The PDK used here is IHP SG13G2 with a modified .lib file: the timing, capacitance and power values were changed, while the .lef, .gds and wire RC files are unchanged. All results below are for the modified .lib, and differ from what the original PDK gives.

[src/rtl/vec_decode_cfg.sv]
// Registered vector instruction decoder with vl/vtype configuration state.
// One instruction per cycle in, one-entry decode packet out, vset* executed in place.
module vec_decode_cfg #(
    parameter int XLEN = 32,
    parameter int VLEN = 512,
    parameter int ELEN = 32,
    parameter int VL_W = $clog2(VLEN) + 1
) (
    input  logic            clk,
    input  logic            reset,
    input  logic            inst_valid,
    output logic            inst_ready,
    input  logic [31:0]     vec_inst,
    input  logic [XLEN-1:0] rs1_data,
    input  logic [XLEN-1:0] rs2_data,
    output logic            out_valid,
    input  logic            out_ready,
    output logic            is_vec,
    output logic            illegal,
    output logic            is_cfg,
    output logic            is_load,
    output logic [4:0]      vd_addr,
    output logic [4:0]      vs1_addr,
    output logic [4:0]      vs2_addr,
    output logic [XLEN-1:0] vec_imm,
    output logic            vec_mask,
    output logic [2:0]      width,
    output logic [1:0]      mop,
    output logic [2:0]      nf,
    output logic            mew,
    output logic [XLEN-1:0] scalar1,
    output logic [XLEN-1:0] scalar2,
    output logic [XLEN-1:0] rd_wdata,
    output logic [VL_W-1:0] vl,
    output logic [XLEN-1:0] vtype
);

    localparam logic [6:0]      OPC_V      = 7'h57;
    localparam logic [6:0]      OPC_LD     = 7'h07;
    localparam logic [XLEN-1:0] VTYPE_VILL = {1'b1, {(XLEN-1){1'b0}}};

    typedef struct packed {
        logic            is_vec;
        logic            illegal;
        logic            is_cfg;
        logic            is_load;
        logic [4:0]      vd_addr;
        logic [4:0]      vs1_addr;
        logic [4:0]      vs2_addr;
        logic [XLEN-1:0] vec_imm;
        logic            vec_mask;
        logic [2:0]      width;
        logic [1:0]      mop;
        logic [2:0]      nf;
        logic            mew;
        logic [XLEN-1:0] scalar1;
        logic [XLEN-1:0] scalar2;
        logic [XLEN-1:0] rd_wdata;
    } pkt_t;

    pkt_t            pkt_q, pkt_d, dec;
    logic            out_valid_q, out_valid_d;
    logic [VL_W-1:0] vl_q, vl_d;
    logic [XLEN-1:0] vtype_q, vtype_d;
    logic            accept;

    logic [6:0] opcode;
    logic [2:0] funct3;
    logic [4:0] rd, rs1, rs2f;

    assign opcode = vec_inst[6:0];
    assign funct3 = vec_inst[14:12];
    assign rd     = vec_inst[11:7];
    assign rs1    = vec_inst[19:15];
    assign rs2f   = vec_inst[24:20];

    // Elements per register at LMUL=1 for each supported vsew encoding
    logic [VL_W-1:0] elems_per_reg [4];
    genvar gi;
    generate
        for (gi = 0; gi < 4; gi++) begin : g_sew
            assign elems_per_reg[gi] = VL_W'(VLEN >> (gi + 3));
        end
    endgenerate

    logic            cfg_vli, cfg_ivli, cfg_vl, cfg_ok;
    logic [XLEN-1:0] cfg_vtype, avl, vlmax_x, old_vl_x, new_vl_x;
    logic [2:0]      vlmul, vsew;
    logic [31:0]     sew_bits;
    logic            vtype_legal;
    logic [VL_W-1:0] vlmax;

    always_comb begin
        cfg_vli  = !vec_inst[31];
        cfg_ivli = (vec_inst[31:30] == 2'b11);
        cfg_vl   = (vec_inst[31:25] == 7'b1000000);
        cfg_ok   = cfg_vli || cfg_ivli || cfg_vl;

        if (cfg_vli) begin
            cfg_vtype = XLEN'(vec_inst[30:20]);
        end else if (cfg_ivli) begin
            cfg_vtype = XLEN'(vec_inst[29:20]);
        end else begin
            cfg_vtype = rs2_data;
        end

        vlmul    = cfg_vtype[2:0];
        vsew     = cfg_vtype[5:3];
        sew_bits = 32'd8 << vsew;

        // A requested vill bit is treated like any other reserved bit
        vtype_legal = (vlmul != 3'b100) && (sew_bits <= 32'(ELEN)) && !(|cfg_vtype[XLEN-1:8]);
        if (vlmul[2] && ((sew_bits << (4'd8 - {1'b0, vlmul})) > 32'(ELEN))) begin
            vtype_legal = 1'b0;
        end

        if (vlmul[2]) begin
            vlmax = elems_per_reg[vsew[1:0]] >> (4'd8 - {1'b0, vlmul});
        end else begin
            vlmax = elems_per_reg[vsew[1:0]] << vlmul[1:0];
        end

        vlmax_x  = {{(XLEN-VL_W){1'b0}}, vlmax};
        old_vl_x = {{(XLEN-VL_W){1'b0}}, vl_q};
        avl      = cfg_ivli ? XLEN'(vec_inst[19:15]) : rs1_data;

        if (!cfg_ivli && (rs1 == 5'd0)) begin
            if (rd != 5'd0) begin
                new_vl_x = vlmax_x;
            end else begin
                new_vl_x = (old_vl_x < vlmax_x) ? old_vl_x : vlmax_x;
            end
        end else begin
            new_vl_x = (avl < vlmax_x) ? avl : vlmax_x;
        end
    end

    always_comb begin
        dec = '0;
        if (opcode == OPC_V) begin
            dec.is_vec = 1'b1;
            case (funct3)
                3'b000, 3'b011, 3'b100: begin
                    dec.illegal  = vtype_q[XLEN-1];
                    dec.vd_addr  = rd;
                    dec.vs2_addr = rs2f;
                    dec.vec_mask = vec_inst[25];
                    if (funct3 == 3'b000) begin
                        dec.vs1_addr = rs1;
                    end
                    if (funct3 == 3'b011) begin
                        dec.vec_imm = {{(XLEN-5){vec_inst[19]}}, vec_inst[19:15]};
                    end
                end
                3'b111: begin
                    dec.is_cfg  = 1'b1;
                    dec.vd_addr = rd;
                    if (!cfg_ok) begin
                        dec.illegal = 1'b1;
                    end else if (vtype_legal) begin
                        dec.rd_wdata = new_vl_x;
                    end
                end
                default: dec.illegal = 1'b1;
            endcase
        end else if (opcode == OPC_LD) begin
            dec.is_vec   = 1'b1;
            dec.is_load  = 1'b1;
            dec.vd_addr  = rd;
            dec.vec_mask = vec_inst[25];
            dec.width    = funct3;
            dec.mop      = vec_inst[27:26];
            dec.mew      = vec_inst[28];
            dec.nf       = vec_inst[31:29];
            dec.scalar1  = rs1_data;
            case (vec_inst[27:26])
                2'b00:   dec.scalar2  = XLEN'(rs2f);
                2'b10:   dec.scalar2  = rs2_data;
                default: dec.vs2_addr = rs2f;
            endcase
        end
    end

    assign inst_ready = !out_valid_q || out_ready;

    // CSRs change on the accepting edge so the very next instruction sees them
    always_comb begin
        accept      = inst_valid && inst_ready;
        out_valid_d = out_valid_q;
        pkt_d       = pkt_q;
        vl_d        = vl_q;
        vtype_d     = vtype_q;
        if (accept) begin
            out_valid_d = 1'b1;
            pkt_d       = dec;
            if ((opcode == OPC_V) && (funct3 == 3'b111) && cfg_ok) begin
                if (vtype_legal) begin
                    vtype_d = cfg_vtype;
                    vl_d    = new_vl_x[VL_W-1:0];
                end else begin
                    vtype_d = VTYPE_VILL;
                    vl_d    = '0;
                end
            end
        end else if (out_ready) begin
            out_valid_d = 1'b0;
        end
    end

    always_ff @(posedge clk) begin
        if (reset) begin
            out_valid_q <= 1'b0;
            pkt_q       <= '0;
            vl_q        <= '0;
            vtype_q     <= VTYPE_VILL;
        end else begin
            out_valid_q <= out_valid_d;
            pkt_q       <= pkt_d;
            vl_q        <= vl_d;
            vtype_q     <= vtype_d;
        end
    end

    assign out_valid = out_valid_q;
    assign is_vec    = pkt_q.is_vec;
    assign illegal   = pkt_q.illegal;
    assign is_cfg    = pkt_q.is_cfg;
    assign is_load   = pkt_q.is_load;
    assign vd_addr   = pkt_q.vd_addr;
    assign vs1_addr  = pkt_q.vs1_addr;
    assign vs2_addr  = pkt_q.vs2_addr;
    assign vec_imm   = pkt_q.vec_imm;
    assign vec_mask  = pkt_q.vec_mask;
    assign width     = pkt_q.width;
    assign mop       = pkt_q.mop;
    assign nf        = pkt_q.nf;
    assign mew       = pkt_q.mew;
    assign scalar1   = pkt_q.scalar1;
    assign scalar2   = pkt_q.scalar2;
    assign rd_wdata  = pkt_q.rd_wdata;
    assign vl        = vl_q;
    assign vtype     = vtype_q;

endmodule

[config.mk]
export PLATFORM = ihp-sg13g2
export DESIGN_NAME = vec_decode_cfg
export DESIGN_NICKNAME = d
export VERILOG_FILES = /design/src/rtl/vec_decode_cfg.sv
export SDC_FILE = /design/constraint.sdc
export NUM_CORES = 1
export LEC_CHECK = 0
export BUFFER_PORTS_ARGS = -buffer_cell sg13g2_buf_1
export CAP_MARGIN = 20
export CORE_ASPECT_RATIO = 1.1
export CORE_MARGIN = 18
export CORE_UTILIZATION = 35
export CTS_CLUSTER_SIZE = 5
export DETAILED_ROUTE_END_ITERATION = 10
export HOLD_SLACK_MARGIN = 0.03
export LIB_FILES = /design/modified/sg13g2_stdcell_typ_1p20V_25C.lib
export PLACE_DENSITY = 0.66
export SLEW_MARGIN = 20
export SYNTH_ARGS = -nofsm -noshare
export SYNTH_HDL_FRONTEND = slang
export SYNTH_SLANG_ARGS = --single-unit
[constraint.sdc]
create_clock -name clk -period 2.84 [get_ports clk]
set_clock_uncertainty 0.05 [all_clocks]
set_input_delay 0 -clock clk [delete_from_list [all_inputs] [get_ports clk]]
set_output_delay 0 -clock clk [all_outputs]
set_load 0.05 [all_outputs]
[ihp-sg13g2_excerpts/config.mk]
# Some lines of ihp-sg13g2/config.mk
# A value set with ?= is a default, which the design's own settings replace.
export DONT_USE_CELLS += \
sg13g2_lgcp_1 \
sg13g2_sighold \
sg13g2_slgcp_1 \
sg13g2_dfrbp_2
export CORE_MARGIN ?= 17.5
export PLACE_DENSITY ?= 0.65
export MIN_ROUTING_LAYER    ?= Metal2
export MAX_ROUTING_LAYER    ?= Metal5
[ihp-sg13g2_excerpts/tech.lef]
# Some lines of ihp-sg13g2/lef/sg13g2_tech.lef
LAYER Metal1
  TYPE ROUTING ;
  DIRECTION HORIZONTAL ;
  PITCH 0.42 ;
  WIDTH 0.16 ;
END Metal1
LAYER Metal2
  TYPE ROUTING ;
  DIRECTION VERTICAL ;
  PITCH 0.48 ;
  WIDTH 0.20 ;
END Metal2
LAYER Metal3
  TYPE ROUTING ;
  DIRECTION HORIZONTAL ;
  PITCH 0.42 ;
  WIDTH 0.20 ;
END Metal3
LAYER Metal4
  TYPE ROUTING ;
  DIRECTION VERTICAL ;
  PITCH 0.48 ;
  WIDTH 0.20 ;
END Metal4
LAYER Metal5
  TYPE ROUTING ;
  DIRECTION HORIZONTAL ;
  PITCH 0.42 ;
  WIDTH 0.20 ;
END Metal5
# Some lines of ihp-sg13g2/lef/sg13g2_stdcell.lef
SITE CoreSite
  CLASS CORE ;
  SIZE 0.48 BY 3.78 ;
END CoreSite
[ihp-sg13g2_excerpts/setRC.tcl]
# Some lines of ihp-sg13g2/setRC.tcl
# Resistance in kohm and capacitance in pF, per um of wire. Final timing uses extracted values instead.
set_layer_rc -layer Metal2 -resistance 2.53519E-03 -capacitance 1.69121E-04
set_layer_rc -layer Metal3 -resistance 1.54329E-03 -capacitance 1.82832E-04
set_layer_rc -layer Metal4 -resistance 6.31424E-04 -capacitance 1.66454E-04
set_layer_rc -layer Metal5 -resistance 6.84051E-04 -capacitance 8.57431E-05
set_wire_rc -signal -resistance 2.07259E-03 -capacitance 1.73072E-04
set_wire_rc -clock -resistance 2.48603E-03 -capacitance 1.44812E-04
[ihp-sg13g2_excerpts/modified/cells.lib]
/* Modified .lib (not the original IHP SG13G2 values) */
/* Excerpt of the modified library that the flow read. It holds, for a selection of cell families,
   the type with the most total area after synthesis of run 1. Some cells of the worst setup path
   after synthesis of run 1 are included. Some of that path's arcs have their delay table, with only
   the index points near the path's slews and loads. Where several tables fit an arc's edges, the
   slowest sets its delay; tables that set no delay on this path are left out. Further tables are
   examples, with their first few index points only. Other cells, attributes and tables are omitted.
   */
/* /design/modified/sg13g2_stdcell_typ_1p20V_25C.lib (modified) */
library (sg13g2_stdcell_typ_1p20V_25C) {
  delay_model : table_lookup;
  capacitive_load_unit (1,pf);
  leakage_power_unit : "1pW";
  time_unit : "1ns";
  voltage_unit : "1V";
  nom_voltage : 1.2;
  power_lut_template (POWER_7x7ds1) {
    variable_1 : input_transition_time;
    variable_2 : total_output_net_capacitance;
  }
  lu_table_template (TIMING_DELAY_7x7ds1) {
    variable_1 : input_net_transition;
    variable_2 : total_output_net_capacitance;
  }
  power_lut_template (passive_POWER_7x1ds1) {
    variable_1 : input_transition_time;
  }
  cell (sg13g2_a21o_1) {
    area : 12.7008;
    pin (X) {
      direction : "output";
      function : "((A1*A2)+B1)";
      timing () {
        related_pin : "A1";
        timing_sense : positive_unate;
        timing_type : combinational;
        when : "!B1";
        cell_rise (TIMING_DELAY_7x7ds1) {
          index_1 ("0.0186, 0.0966, 0.174");
          index_2 ("0.001, 0.0234");
          values ( \
            "0.11873, 0.222646", \
            "0.171465, 0.275565", \
            "0.208838, 0.314589" \
          );
        }
      }
    }
    pin (A1) {
      direction : "input";
      capacitance : 0.00198383;
    }
    pin (A2) {
      direction : "input";
      capacitance : 0.00204936;
    }
    pin (B1) {
      direction : "input";
      capacitance : 0.00192109;
    }
  }
  cell (sg13g2_a22oi_1) {
    area : 10.8486;
    cell_leakage_power : 116.647;
    pin (Y) {
      direction : "output";
      function : "!((A1*A2)+(B1*B2))";
    }
    pin (A1) {
      direction : "input";
      capacitance : 0.00226564;
    }
    pin (A2) {
      direction : "input";
      capacitance : 0.00225985;
    }
    pin (B1) {
      direction : "input";
      capacitance : 0.00221765;
    }
    pin (B2) {
      direction : "input";
      capacitance : 0.00220123;
    }
  }
  cell (sg13g2_and2_1) {
    area : 9.072;
    cell_leakage_power : 101.831;
    pin (X) {
      direction : "output";
      function : "(A*B)";
      timing () {
        related_pin : "A";
        timing_sense : positive_unate;
        timing_type : combinational;
        cell_rise (TIMING_DELAY_7x7ds1) {
          index_1 ("0.0186, 0.0966, 0.174");
          index_2 ("0.001, 0.0234");
          values ( \
            "0.125965, 0.256656", \
            "0.187126, 0.319665", \
            "0.227261, 0.36137" \
          );
        }
      }
    }
    pin (A) {
      direction : "input";
      capacitance : 0.00246628;
    }
    pin (B) {
      direction : "input";
      capacitance : 0.00246004;
    }
  }
  cell (sg13g2_buf_1) {
    area : 7.2576;
    cell_leakage_power : 76.1187;
    pin (X) {
      direction : "output";
      function : "A";
      timing () {
        related_pin : "A";
        timing_sense : positive_unate;
        timing_type : combinational;
        cell_rise (TIMING_DELAY_7x7ds1) {
          index_1 ("0.0186, 0.0966, 0.174");
          index_2 ("0.001, 0.0234, 0.039");
          values ( \
            "0.0720663, 0.167207, 0.230392", \
            "0.120313, 0.216381, 0.279669", \
            "0.150493, 0.24763, 0.310797" \
          );
        }
      }
      internal_power () {
        related_pin : "A";
        rise_power (POWER_7x7ds1) {
          index_1 ("0.0186, 0.0966, 0.174");
          index_2 ("0.001, 0.0234");
          values ( \
            "0.0101717, 0.0109015", \
            "0.00968863, 0.0102868", \
            "0.00975625, 0.0101951" \
          );
        }
      }
    }
    pin (A) {
      direction : "input";
      capacitance : 0.00172018;
    }
  }
  cell (sg13g2_dfrbpq_1) {
    area : 48.9888;
    cell_leakage_power : 275.679;
    pin (Q) {
      direction : "output";
      function : "IQ";
      timing () {
        related_pin : "CLK";
        timing_sense : non_unate;
        timing_type : rising_edge;
        cell_fall (TIMING_DELAY_7x7ds1) {
          index_1 ("0.0186, 0.0966, 0.174");
          index_2 ("0.039, 0.0648");
          values ( \
            "0.343661, 0.424211", \
            "0.39706, 0.477568", \
            "0.432615, 0.513098" \
          );
        }
      }
    }
    pin (CLK) {
      direction : "input";
      capacitance : 0.00193878;
      internal_power () {
        rise_power (passive_POWER_7x1ds1) {
          index_1 ("0.0186, 0.0966, 0.174");
          values ( \
            "0.0119305, 0.0115133, 0.0115419" \
          );
        }
      }
    }
    pin (D) {
      direction : "input";
      capacitance : 0.000993734;
    }
    pin (RESET_B) {
      direction : "input";
      capacitance : 0.00356066;
    }
    ff (IQ,IQN) {
      clear : "RESET_B'";
      clocked_on : "CLK";
      next_state : "D";
    }
  }
  cell (sg13g2_inv_1) {
    area : 5.4432;
    cell_leakage_power : 26.4613;
    pin (Y) {
      direction : "output";
      function : "!(A)";
      timing () {
        related_pin : "A";
        timing_sense : negative_unate;
        timing_type : combinational;
        cell_fall (TIMING_DELAY_7x7ds1) {
          index_1 ("0.0186, 0.0966, 0.174");
          index_2 ("0.001, 0.0234");
          values ( \
            "0.0340013, 0.123373", \
            "0.06786, 0.201523", \
            "0.0861956, 0.25974" \
          );
        }
      }
    }
    pin (A) {
      direction : "input";
      capacitance : 0.00246601;
    }
  }
  cell (sg13g2_mux2_1) {
    area : 18.144;
    cell_leakage_power : 201.998;
    pin (X) {
      direction : "output";
      function : "(!S*A0)+(S*A1)";
      timing () {
        related_pin : "A0";
        timing_sense : positive_unate;
        timing_type : combinational;
        cell_rise (TIMING_DELAY_7x7ds1) {
          index_1 ("0.0186, 0.0966");
          index_2 ("0.001, 0.0234, 0.039");
          values ( \
            "0.104979, 0.198819, 0.257803", \
            "0.152169, 0.246451, 0.305563" \
          );
        }
      }
    }
    pin (A0) {
      direction : "input";
      capacitance : 0.00261372;
    }
    pin (A1) {
      direction : "input";
      capacitance : 0.00271153;
    }
    pin (S) {
      direction : "input";
      capacitance : 0.00474729;
    }
  }
  cell (sg13g2_nand2_1) {
    area : 7.2576;
    cell_leakage_power : 63.3716;
    pin (Y) {
      direction : "output";
      function : "!(A*B)";
      internal_power () {
        related_pin : "B";
        rise_power (POWER_7x7ds1) {
          index_1 ("0.0186, 0.0966, 0.174");
          index_2 ("0.001, 0.0234, 0.039");
          values ( \
            "0.00268541, 0.00288852, 0.00285454", \
            "0.0024754, 0.00270112, 0.00270827", \
            "0.00263556, 0.00261622, 0.00266731" \
          );
        }
      }
    }
    pin (A) {
      direction : "input";
      capacitance : 0.00216445;
    }
    pin (B) {
      direction : "input";
      capacitance : 0.00223359;
    }
  }
  cell (sg13g2_nand3_1) {
    area : 9.072;
    pin (Y) {
      direction : "output";
      function : "!(A*B*C)";
      timing () {
        related_pin : "A";
        timing_sense : negative_unate;
        timing_type : combinational;
        cell_fall (TIMING_DELAY_7x7ds1) {
          index_1 ("0.0186, 0.0966");
          index_2 ("0.001, 0.0234");
          values ( \
            "0.050519, 0.207279", \
            "0.0798337, 0.249643" \
          );
        }
      }
    }
    pin (A) {
      direction : "input";
      capacitance : 0.00215983;
    }
    pin (B) {
      direction : "input";
      capacitance : 0.00225712;
    }
    pin (C) {
      direction : "input";
      capacitance : 0.00223438;
    }
  }
  cell (sg13g2_nor2_1) {
    area : 7.2576;
    cell_leakage_power : 38.974;
    pin (Y) {
      direction : "output";
      function : "!(A+B)";
    }
    pin (A) {
      direction : "input";
      capacitance : 0.00258458;
    }
    pin (B) {
      direction : "input";
      capacitance : 0.0024812;
    }
  }
  cell (sg13g2_nor4_1) {
    area : 10.8864;
    pin (Y) {
      direction : "output";
      function : "!(A+B+C+D)";
      timing () {
        related_pin : "B";
        timing_sense : negative_unate;
        timing_type : combinational;
        cell_rise (TIMING_DELAY_7x7ds1) {
          index_1 ("0.0186, 0.0966");
          index_2 ("0.001, 0.0234");
          values ( \
            "0.172008, 0.585615", \
            "0.210854, 0.626366" \
          );
        }
      }
    }
    pin (A) {
      direction : "input";
      capacitance : 0.00253874;
    }
    pin (B) {
      direction : "input";
      capacitance : 0.00255255;
    }
    pin (C) {
      direction : "input";
      capacitance : 0.00252648;
    }
    pin (D) {
      direction : "input";
      capacitance : 0.0024077;
    }
  }
  cell (sg13g2_o21ai_1) {
    area : 9.072;
    cell_leakage_power : 65.8528;
    pin (Y) {
      direction : "output";
      function : "!((A1+A2)*B1)";
      timing () {
        related_pin : "A1";
        timing_sense : negative_unate;
        timing_type : combinational;
        cell_rise (TIMING_DELAY_7x7ds1) {
          index_1 ("0.0186, 0.0966, 0.174");
          index_2 ("0.001, 0.0234, 0.039");
          values ( \
            "0.129673, 0.433836, 0.642109", \
            "0.184976, 0.496702, 0.705524", \
            "0.220935, 0.550504, 0.76009" \
          );
        }
      }
    }
    pin (A1) {
      direction : "input";
      capacitance : 0.00259609;
    }
    pin (A2) {
      direction : "input";
      capacitance : 0.00257226;
    }
    pin (B1) {
      direction : "input";
      capacitance : 0.00247142;
    }
  }
  cell (sg13g2_or2_1) {
    area : 9.072;
    cell_leakage_power : 67.788;
    pin (X) {
      direction : "output";
      function : "(A+B)";
      timing () {
        related_pin : "A";
        timing_sense : positive_unate;
        timing_type : combinational;
        cell_rise (TIMING_DELAY_7x7ds1) {
          index_1 ("0.0186, 0.0966");
          index_2 ("0.001, 0.0234, 0.039");
          values ( \
            "0.0800407, 0.173724, 0.235399", \
            "0.132813, 0.22724, 0.28899" \
          );
        }
      }
    }
    pin (A) {
      direction : "input";
      capacitance : 0.00237;
    }
    pin (B) {
      direction : "input";
      capacitance : 0.00220524;
    }
  }
  cell (sg13g2_tiehi) {
    area : 7.2576;
    cell_leakage_power : 27.2911;
    pin (L_HI) {
      direction : "output";
      function : "1";
    }
  }
  cell (sg13g2_xnor2_1) {
    area : 14.5152;
    cell_leakage_power : 85.6975;
    pin (Y) {
      direction : "output";
      function : "!(A^B)";
      timing () {
        related_pin : "A";
        timing_sense : non_unate;
        timing_type : combinational;
        cell_rise (TIMING_DELAY_7x7ds1) {
          index_1 ("0.0186, 0.0966");
          index_2 ("0.001, 0.0234");
          values ( \
            "0.0984569, 0.337411", \
            "0.148307, 0.395635" \
          );
        }
      }
    }
    pin (A) {
      direction : "input";
      capacitance : 0.00477852;
    }
    pin (B) {
      direction : "input";
      capacitance : 0.00432506;
    }
  }
}
Results with the modified .lib:
-- The excerpt's cells in the synthesized netlist of run 1
- instances and area (library cell ; count ; total area (sq um)):
    dfrbpq_1 ; 127 ; 6221.6
    buf_1 ; 123 ; 892.7
    nand2_1 ; 103 ; 747.5
    a22oi_1 ; 68 ; 737.7
    nor2_1 ; 89 ; 645.9
    mux2_1 ; 27 ; 489.9
    nand3_1 ; 54 ; 489.9
    o21ai_1 ; 36 ; 326.6
    and2_1 ; 25 ; 226.8
    nor4_1 ; 18 ; 196.0
    a21o_1 ; 13 ; 165.1
    inv_1 ; 19 ; 103.4
    or2_1 ; 10 ; 90.7
    xnor2_1 ; 3 ; 43.5
    tiehi ; 1 ; 7.3
    other types (25) ; 202 ; 2331.5
    all cells ; 918 ; 13716.1

-- Worst setup path after synthesis of run 1, arc by arc
No wires, ideal clock.
- path kind: reg2reg
- launch clock arrival: 0.0000 ns
- arc by arc (library cell ; arc ; edges ; input slew (ns) ; fanout ; load capacitance (pF) ; arc delay (ns) ; arrival at the output (ns)):
    dfrbpq_1 ; CLK->Q ; rise->fall ; 0.0000 ; 2 ; 0.0522 ; 0.3721 ; 0.3721
    nand2b_1 ; B->Y ; fall->rise ; 0.2318 ; 4 ; 0.0571 ; 0.3426 ; 0.7146
    and2_1 ; B->X ; rise->rise ; 0.3083 ; 1 ; 0.0017 ; 0.2880 ; 1.0026
    buf_1 ; A->X ; rise->rise ; 0.0565 ; 3 ; 0.0061 ; 0.1174 ; 1.1200
    nand3_1 ; A->Y ; rise->fall ; 0.0529 ; 2 ; 0.0043 ; 0.0870 ; 1.2070
    nor4_1 ; B->Y ; fall->rise ; 0.0921 ; 1 ; 0.0017 ; 0.2224 ; 1.4294
    buf_1 ; A->X ; rise->rise ; 0.1518 ; 10 ; 0.0237 ; 0.2400 ; 1.6694
    inv_1 ; A->Y ; rise->fall ; 0.1534 ; 2 ; 0.0072 ; 0.1265 ; 1.7959
    nor2_2 ; B->Y ; fall->rise ; 0.0900 ; 7 ; 0.0159 ; 0.1602 ; 1.9561
    and2_1 ; A->X ; rise->rise ; 0.1425 ; 2 ; 0.0040 ; 0.2285 ; 2.1846
    a21o_1 ; A1->X ; rise->rise ; 0.0652 ; 1 ; 0.0010 ; 0.1502 ; 2.3348
- arrival: 2.3348 ns
- required time: 2.6215 ns
- setup slack: 0.2867 ns

Results with the modified .lib:
==> results of run 1 <==
worst paths after layout:
path / endpoint / startpoint / depth (start not counted)
max reg2reg: scalar2[5] / out_valid / 8
max: rd_wdata[5] / vec_inst[20] / 14
min reg2reg: rd_wdata[5] / rd_wdata[5] / 2
min: vs2_addr[1] / vec_inst[21] / 4
cells by family (layout without fill, tap and decap cells):
family,after synthesis,after routing,synth area share (%)
AOI/OAI and AO/OA,203,203,15.1
xor gates and xnor gates,5,5,0.529
buffers and inverters,173,598,11.2
DFF,127,127,45.4
muxes,30,30,4.14
other,2,173,0.106
and+or+nand+nor,378,378,23.5
sequential cells by signal, indices dropped and copies added, names as in the netlist, 8 cells and up:
| register | cells |
|---|---|
| vl | 10 |
| rd_wdata | 10 |
| scalar2 | 32 |
| scalar1 | 32 |
| vtype | 8 |
layer usage:
layer   wire [microns]  global-route usage (%)  vias up
Metal5               8                       0        -
Metal3           18200                    15.3      319
Metal4            2630                   0.870        4
Metal1               -                       -     4222
Metal2           21900                    25.1     3846
critical path, cell delays in order:
cell and delay (ns):
buf_1 0.13, dlygate4sd3_1 0.58, buf_1 0.15, mux2_1 0.22, nand3_1 0.24, o21ai_1 0.19
a22oi_1 0.17, and4_1 0.25, a221oi_1 0.21, buf_2 0.20, buf_2 0.19, mux2_1 0.17
nand4_1 0.16, nand2_1 0.07
power by group:
group          switching (mW)  internal, mW  total, mW
Clock                   0.560          2.98       3.54
Combinational           0.275         0.329      0.605
Sequential           0.000809          2.61       2.61
Total                   0.836          5.92       6.76
area by class of cell:
class | instances | area, sq um | area share, %
Multi-Input combinational cell | 616 | 5980 | 30.1
Clock buffer | 50 | 1510 | 7.62
Tie cell | 173 | 1260 | 6.32
Timing Repair Buffer | 529 | 4780 | 24.1
Inverter | 19 | 103 | 0.521
Sequential cell | 127 | 6220 | 31.3
timing repair:
action / CTS / global route
setup buffers: 0 / 7
endpoints found under the setup margin: 0 / 20
endpoints found under the hold margin: 98 / 0
gates resized for setup: 0 / 14
hold buffers: 100 / 0
layout by cell type (no fill, tap or decap), types with 4 or more instances in the layout:
cell / count
a21o_1: 13
a21oi_1: 75
a221oi_1: 9
a22oi_1: 68
and2_1: 25
buf_1: 408
buf_16: 16
buf_2: 22
buf_8: 33
dfrbpq_1: 127
dlygate4sd3_1: 98
inv_1: 19
mux2_1: 27
nand2_1: 101
nand2b_1: 17
nand3_1: 54
nand4_1: 13
nor2_1: 87
nor2_2: 4
nor2b_1: 14
nor3_1: 14
nor4_1: 16
o21ai_1: 36
or2_1: 10
or4_1: 5
tiehi: 127
tielo: 46
through the flow:
stage | instance area [sq um] | setup WS [ns] | utilization [%]
floorplan | 15000 | 0.287 | -
global placement | 16600 | -0.0789 | 43.3
detailed placement | 16600 | -0.152 | 43.3
CTS | 19800 | 0.0445 | 51.5
global route | 19900 | -0.0483 | 51.7
finish | 19900 | 0.189 | 51.7
==> results.yml, run 1 <==
status:
  status: "finished, violations left"
  violations: "fanout limit"
sta:
  report.final.slew_viol_count: 0
  holdWs_ns: 0.0784
  fin_setup_tns_ns: 0
  setup_viol: 0
  fin_crit_sh_pct: 93.3
  drv_fanout: 1
  final_hold_viol_count: 0
  rsz0062_at_grt: "true"
  tightest_slew_ns: 0.445
  layout_min_cycle_time_ns: 2.65
  relSlewSlack_pct: 82.3
  max_freq_mhz: 377
setup_path:
  cp-end-kind: "flip-flop"
  cp.required_ns: 3.12
  critical_path_class: "in2reg"
  cp.arrival_ns: 2.93
  r2r_slack_ns: 0.27
  startpoint_type: "input port"
  cp_max_fo: 5
layout:
  stdcell_count: 1514
  finalNetCount: 1615
  fillers: 2250
  drive_above_1_share_pct: 5.68
  syn_to_final_growth_pct: 44.7
  n_antenna_cell: 0
global_route:
  grt_pass1_wl_microns: 61900
  grt_max_degree: 17
  antenna_found_initial: 0
  grt_usage_pct: 10.0
  grt_pass1_vias: 8562
  gr-total-overflow: 0
floorplan:
  initial_utilization_pct: 35.7
  rows: 54
  core_sq_um: 38400
  fp.dieH_microns: 244
  pin_count: 301
  fp.dieArea_sq_um: 54800
  nWellTaps: 0
  die_w_microns: 225
synthesis:
  yosys_most_used_dff: "dfrbpq_1"
  synth_top_area_cell: "dfrbpq_1"
  synth_seq_cells: 127
  yosysMostFrequentCell: "dfrbpq_1"
  ys_top_cells_by_area: "dfrbpq_1 45%, buf_1 6.5%, nand2_1 5.5%"
  yosysTopAreaCellShare_pct: 45.4
  synthesis.area_sq_um: 13700
  syn_inst: 918
  synthTopCellsByCount: "127 x dfrbpq_1, 123 x buf_1, 103 x nand2_1, 89 x nor2_1, 75 x a21oi_1"
  synth.distinct_cells: 40
  synth_warnings: 1
  ys_seq_area_share_pct: 45.4
  synth.avg_cell_area_sq_um: 14.9
clocking:
  cts_sinks: 127
  tritoncts: "built"
  htreeDepth: 5
  cts-root-buf: "buf_8"
  cts_buffers: 49
  clockBufferDepth: 3
  worstSkewPairLatency_ns: 0.51
  clkTransAtPathRegs_ns: 0.03
pwr:
  ir_drop_mv: 9.52
  power-per-cell-area_nw_per_um2: 340
  finalPower_mw: 6.76
  leakagePower_nw: 648
routing:
  first_pass_iters: 5
  vias_per_cell: 5.54
  drtIter0Drc: 367
  drc: 0
  wirelength_microns: 42700
  vias: 8391
  antenna_left: 0
  wl_per_cell_microns: 28.2
placement:
  place_inst: 1359
  dp_hpwl_microns: 33600
  gp_congestion: 0.605
  port-buffer-count: 254
job:
  maxCapViolations: 0
min_path:
  worst_hold_path_type: "in2reg"
Power figures use the tool's default switching activity.
==> run 2: changes to the inputs <==
Settings changed: PLACE_DENSITY 0.66 to 0.7.
Clock period 2.84 ns to 2.47 ns, I/O delays scaled along.
Results with the modified .lib:
==> results.yml, run 2 (synthesis gave the netlist of run 1 again) <==
clocking:
  tritoncts: "built"
  cts_buffers: 49
  htreeDepth: 5
  clkTransAtPathRegs_ns: 0.03
  worstSkewPairLatency_ns: 0.51
  clockBufferDepth: 3
  cts_sinks: 127
  cts-root-buf: "buf_8"
setup_path:
  crit_buf_inv: 4
  cp.arrival_ns: 2.74
  crit_start: "rs2_data[1]"
  cp_max_fo: 8
  critPathSlowestCell: "a22oi_1"
  crit_family: "compound AO/OA/AOI/OAI gates"
  worstRegToRegCells: 10
  r2r_slack_ns: 0.11
  crit_top_cell: "o21ai_1"
  path_cells: "buf_1 > buf_1 > nand3b_1 > o21ai_1 > a22oi_1 > o21ai_1 > buf_2 > nand2_2 > and4_1 > a221oi_1 > buf_4 > nor2_1 > o21ai_1 > a22oi_1"
  cp.depth: 14
  slowest_delay_ns: 0.33
  endpoint: "rd_wdata[7]"
  cp-end-kind: "flip-flop"
  r2r_end: "rd_wdata[7]"
  cp.required_ns: 2.73
  critical_path_class: "in2reg"
  worstReg2RegStart: "vl[9]"
  startpoint_type: "input port"
routing:
  drc: 0
  wirelength_microns: 43000
  vias: 8781
  wl_per_cell_microns: 27.4
  drtIter0Drc: 583
  vias_per_cell: 5.59
  route.metal3.wl_microns: 17600
  first_pass_iters: 4
  wl_metal2_microns: 22600
  wl_metal4_microns: 2760
  antenna_left: 0
global_route:
  gr-total-overflow: 0
  grt_usage_pct: 10.0
  grt_pass1_wl_microns: 62300
  antenna_found_initial: 0
  grt_max_degree: 17
  grt_pass1_vias: 8457
sta:
  holdWs_ns: 0.0538
  fin_crit_sh_pct: 100
  layout_min_cycle_time_ns: 2.47
  setup_viol: 1
  final_hold_viol_count: 0
  relSlewSlack_pct: 82.4
  max_freq_mhz: 404
  rsz0062_at_grt: "true"
  drv_fanout: 1
  tightest_slew_ns: 0.442
  report.final.slew_viol_count: 0
  fin_setup_tns_ns: -0.00487
  layout_setup_ws_ns: -0.00487
placement:
  post_dp_cell_area_sq_um: 17000
  gp_congestion: 0.586
  port-buffer-count: 254
  dp_hpwl_microns: 33700
layout:
  finish.utilization_pct: 53.0
  n_antenna_cell: 0
  layout_commonest_cell: "buf_1"
  fillers: 2182
  most-common-layout-cells: "453 x buf_1, 127 x tiehi, 126 x dfrbpq_1"
  finalNetCount: 1671
  fin_area_sq_um: 20400
  drive_above_1_share_pct: 7.70
  syn_to_final_growth_pct: 48.5
floorplan:
  nWellTaps: 0
  initial_utilization_pct: 35.7
  fp.dieH_microns: 244
  rows: 54
  die_w_microns: 225
  core_sq_um: 38400
  fp.dieArea_sq_um: 54800
  pin_count: 301
pwr:
  leakagePower_nw: 640
  power-per-cell-area_nw_per_um2: 386
  ir_drop_mv: 10.7
  finalPower_mw: 7.86
status:
  violations: "fanout limit, setup timing"
  status: "finished, violations left"
job:
  maxCapViolations: 0
min_path:
  worst_hold_path_type: "in2reg"
## run 2: cell types whose count changed in the layout (fill, tap and decap cells not counted), sizes merged
cell,change
buf,+67
dlygate4sd3,-8
dlygate4sd2,-2
## run 2: stage by stage
stage / instances / worst slack [ns]
after CTS: 1546 / 0.0212
after floorplan: 1089 / -0.0657
after global placement: 1404 / -0.468
final: 1571 / -0.00487
after global routing: 1571 / -0.180
after detailed placement: 1404 / -0.567
## run 2: final cells by class
| class | count | area (sq um) | share of cell area [%] |
|---|---|---|---|
| Sequential cell | 127 | 6220 | 30.5 |
| Multi-Input combinational cell | 616 | 6040 | 29.7 |
| Timing Repair Buffer | 585 | 5230 | 25.7 |
| Clock buffer | 51 | 1520 | 7.46 |
| Tie cell | 173 | 1260 | 6.16 |
| Inverter | 19 | 103 | 0.508 |
## run 2: what timing repair did
item / 4_1_cts / 5_1_grt
hold buffers: 90 / 0
setup buffers: 1 / 26
resized for setup: 1 / 38
pin swaps: 1 / 29
endpoints found under the setup margin: 3 / 48
endpoints found under the hold margin: 93 / 0
## run 2: worst min-delay path: cells and delay by family
kind	cells	cell delay, ns
compound gates	1	0.09
buf+inv	3	0.40
simple gates	1	0.07
## run 2: worst min path at each step
stage,cells past startpoint,from,slack (ns),end
finish,5,vec_inst[20],0.05,vs2_addr[0]
global placement,3,rs1_data[25],0.22,scalar1[25]
CTS,6,vec_inst[2],0.06,is_cfg
global route,5,vec_inst[20],0.08,vs2_addr[0]
floorplan,2,vec_inst[28],0.11,mew
detailed placement,3,rs1_data[22],0.22,scalar1[22]
## run 2: layer usage
layer   track usage, %  part of all wire (%)  vias to the layer above
Metal1               -                     -                     4347
Metal2            26.3                    53                     4060
Metal3            14.7                    41                      374
Metal4           0.512                   6.4                        0
Metal5               0                     0                        -
## run 2: power breakdown
| part | internal (mW) | switching, mW |
|---|---|---|
| Sequential | 3.00 | 0.000934 |
| Combinational | 0.426 | 0.327 |
| Clock | 3.43 | 0.667 |
| Total | 6.86 | 0.995 |
==> run 3: changes to the inputs <==
Settings changed: SETUP_SLACK_MARGIN from default to 0.15.
Results with the modified .lib:
==> results.yml, run 3 (synthesis gave the netlist of run 1 again) <==
status:
  status: "finished, violations left"
  violations: "fanout limit"
layout:
  finish.utilization_pct: 53.3
  n_antenna_cell: 0
  drive_above_1_share_pct: 8.02
  fillers: 2159
  most-common-layout-cells: "447 x buf_1, 127 x tiehi, 125 x dfrbpq_1"
  layout_commonest_cell: "buf_1"
  finalNetCount: 1671
  syn_to_final_growth_pct: 49.2
setup_path:
  startpoint_type: "input port"
  r2r_slack_ns: 0.14
  cp_max_fo: 6
  crit_start: "rs1_data[16]"
  worstRegToRegCells: 9
  path_cells: "dlygate4sd3_1 > buf_1 > nor4_2 > and2_1 > nand3_1 > or2_1 > a221oi_1 > nor2_2 > a21o_2 > buf_1 > o21ai_1 > nand3_1 > a21o_1"
  slowest_delay_ns: 0.53
  crit_family: "simple AND/OR/NAND/NOR gates"
  critPathSlowestCell: "dlygate4sd3_1"
  worstReg2RegStart: "vl[8]"
  cp-end-kind: "flip-flop"
  endpoint: "rd_wdata[8]"
  r2r_end: "rd_wdata[7]"
  cp.arrival_ns: 2.75
  crit_buf_inv: 3
  critical_path_class: "in2reg"
  cp.required_ns: 2.77
  cp.depth: 13
routing:
  drc: 0
  drtIter0Drc: 592
  vias_per_cell: 5.54
  wirelength_microns: 42600
  antenna_left: 0
  first_pass_iters: 4
  vias: 8697
  wl_per_cell_microns: 27.1
sta:
  relSlewSlack_pct: 79.0
  tightest_slew_ns: 0.526
  max_freq_mhz: 409
  rsz0062_at_grt: "true"
  layout_min_cycle_time_ns: 2.44
  report.final.slew_viol_count: 0
  fin_crit_sh_pct: 98.9
  final_hold_viol_count: 0
  drv_fanout: 1
  setup_viol: 0
pwr:
  seq_power_share_pct: 38.2
  pwr-share-clk_pct: 52.1
  leakagePower_nw: 641
  p_switching_uw: 982
  swShare_pct: 12.5
  power.internal_mw: 6.88
  power-per-cell-area_nw_per_um2: 384
  finalPower_mw: 7.86
  combPwrFrac_pct: 9.7
  ir_drop_mv: 5.50
clocking:
  worstSkewPairLatency_ns: 0.52
  cts-root-buf: "buf_8"
  htreeDepth: 5
  clockBufferDepth: 3
  clkTransAtPathRegs_ns: 0.04
  cts_sinks: 127
  cts_buffers: 49
  tritoncts: "built"
global_route:
  grt_max_degree: 17
  grt_pass1_vias: 8579
  grt_pass1_wl_microns: 62800
  grt_usage_pct: 10.1
  gr-total-overflow: 0
  antenna_found_initial: 0
min_path:
  worst_hold_path_type: "in2reg"
  min_path_cells: 4
floorplan:
  fp.dieH_microns: 244
  die_w_microns: 225
  fp.dieArea_sq_um: 54800
  core_sq_um: 38400
  initial_utilization_pct: 35.7
  rows: 54
  nWellTaps: 0
  pin_count: 301
placement:
  port-buffer-count: 254
  dp_hpwl_microns: 32800
  gp_congestion: 0.593
job:
  maxCapViolations: 0
==> run 3: changes by cell type in the layout (fill, tap and decap cells not counted), sizes merged <==
cell / delta
dlygate4sd3: +2
buf: -3
dlygate4sd2: +1
==> run 3: repair_timing <==
action / 4_1_cts / 5_1_grt
setup buffers: 11 / 14
pin swaps: 13 / 45
gates resized for setup: 15 / 40
endpoints found under the hold margin: 96 / 0
hold buffers: 93 / 0
endpoints found under the setup margin: 20 / 41
==> run 3: power by group through the flow <==
stage	Combinational [mW]	Sequential [mW]	Clock [mW]
6_report	0.758	3.00	4.10
5_1_grt	0.809	3.00	4.24
4_1_cts	0.707	3.00	4.13
3_5_place_dp	0.544	3.04	0
3_3_place_gp	0.538	3.04	0
2_1_floorplan	0.399	3.04	0
==> run 3: worst min path at each step <==
stage / from / end / slack, ns
floorplan: vec_inst[28] / mew / 0.11
global placement: rs1_data[28] / scalar1[28] / 0.22
detailed placement: rs1_data[10] / scalar1[10] / 0.22
CTS: rs2_data[1] / scalar2[1] / 0.03
global route: vec_inst[23] / scalar2[3] / 0.05
finish: vec_inst[24] / scalar2[4] / 0.04
==> run 3: worst reg2reg max path, stage by stage (launching register included) <==
cell	delay (ns)
dfrbpq_2	0.30
buf_1	0.20
nor2_1	0.14
o21ai_1	0.27
a21o_1	0.24
a221oi_1	0.24
buf_2	0.24
nor2_2	0.06
o21ai_1	0.23
a22oi_1	0.16
==> run 3: layout make-up <==
cell class / count / area [sq um] / area share [%]
tie cells: 173 / 1260 / 6.13
repair buffers: 585 / 5310 / 25.9
multi-input cells: 616 / 6060 / 29.6
clock buffers: 51 / 1520 / 7.43
inverters: 19 / 103 / 0.505
flip-flops and latches: 127 / 6230 / 30.4
==> run 3: metal layers <==
| metal | wire, microns | global-route usage (%) | up-vias |
|---|---|---|---|
| Metal1 | - | - | 4350 |
| Metal2 | 22100 | 26.1 | 3982 |
| Metal3 | 18100 | 15.2 | 358 |
| Metal4 | 2400 | 0.512 | 7 |
| Metal5 | 29 | 0 | - |
==> run 3: stage by stage <==
stage | hold slack (ns) | setup WS (ns) | area (sq um) | std cells | TNS (ns)
finish | 0.0430 | 0.0265 | 20500 | 1571 | 0
global placement | 0.220 | -0.505 | 17000 | 1402 | -10.25
CTS | 0.0313 | 0.154 | 20200 | 1557 | 0
floorplan | 0.106 | -0.0656 | 15000 | 1089 | -0.302
detailed placement | 0.219 | -0.574 | 17000 | 1402 | -12.52
global route | 0.0498 | -0.0524 | 20500 | 1571 | -0.491
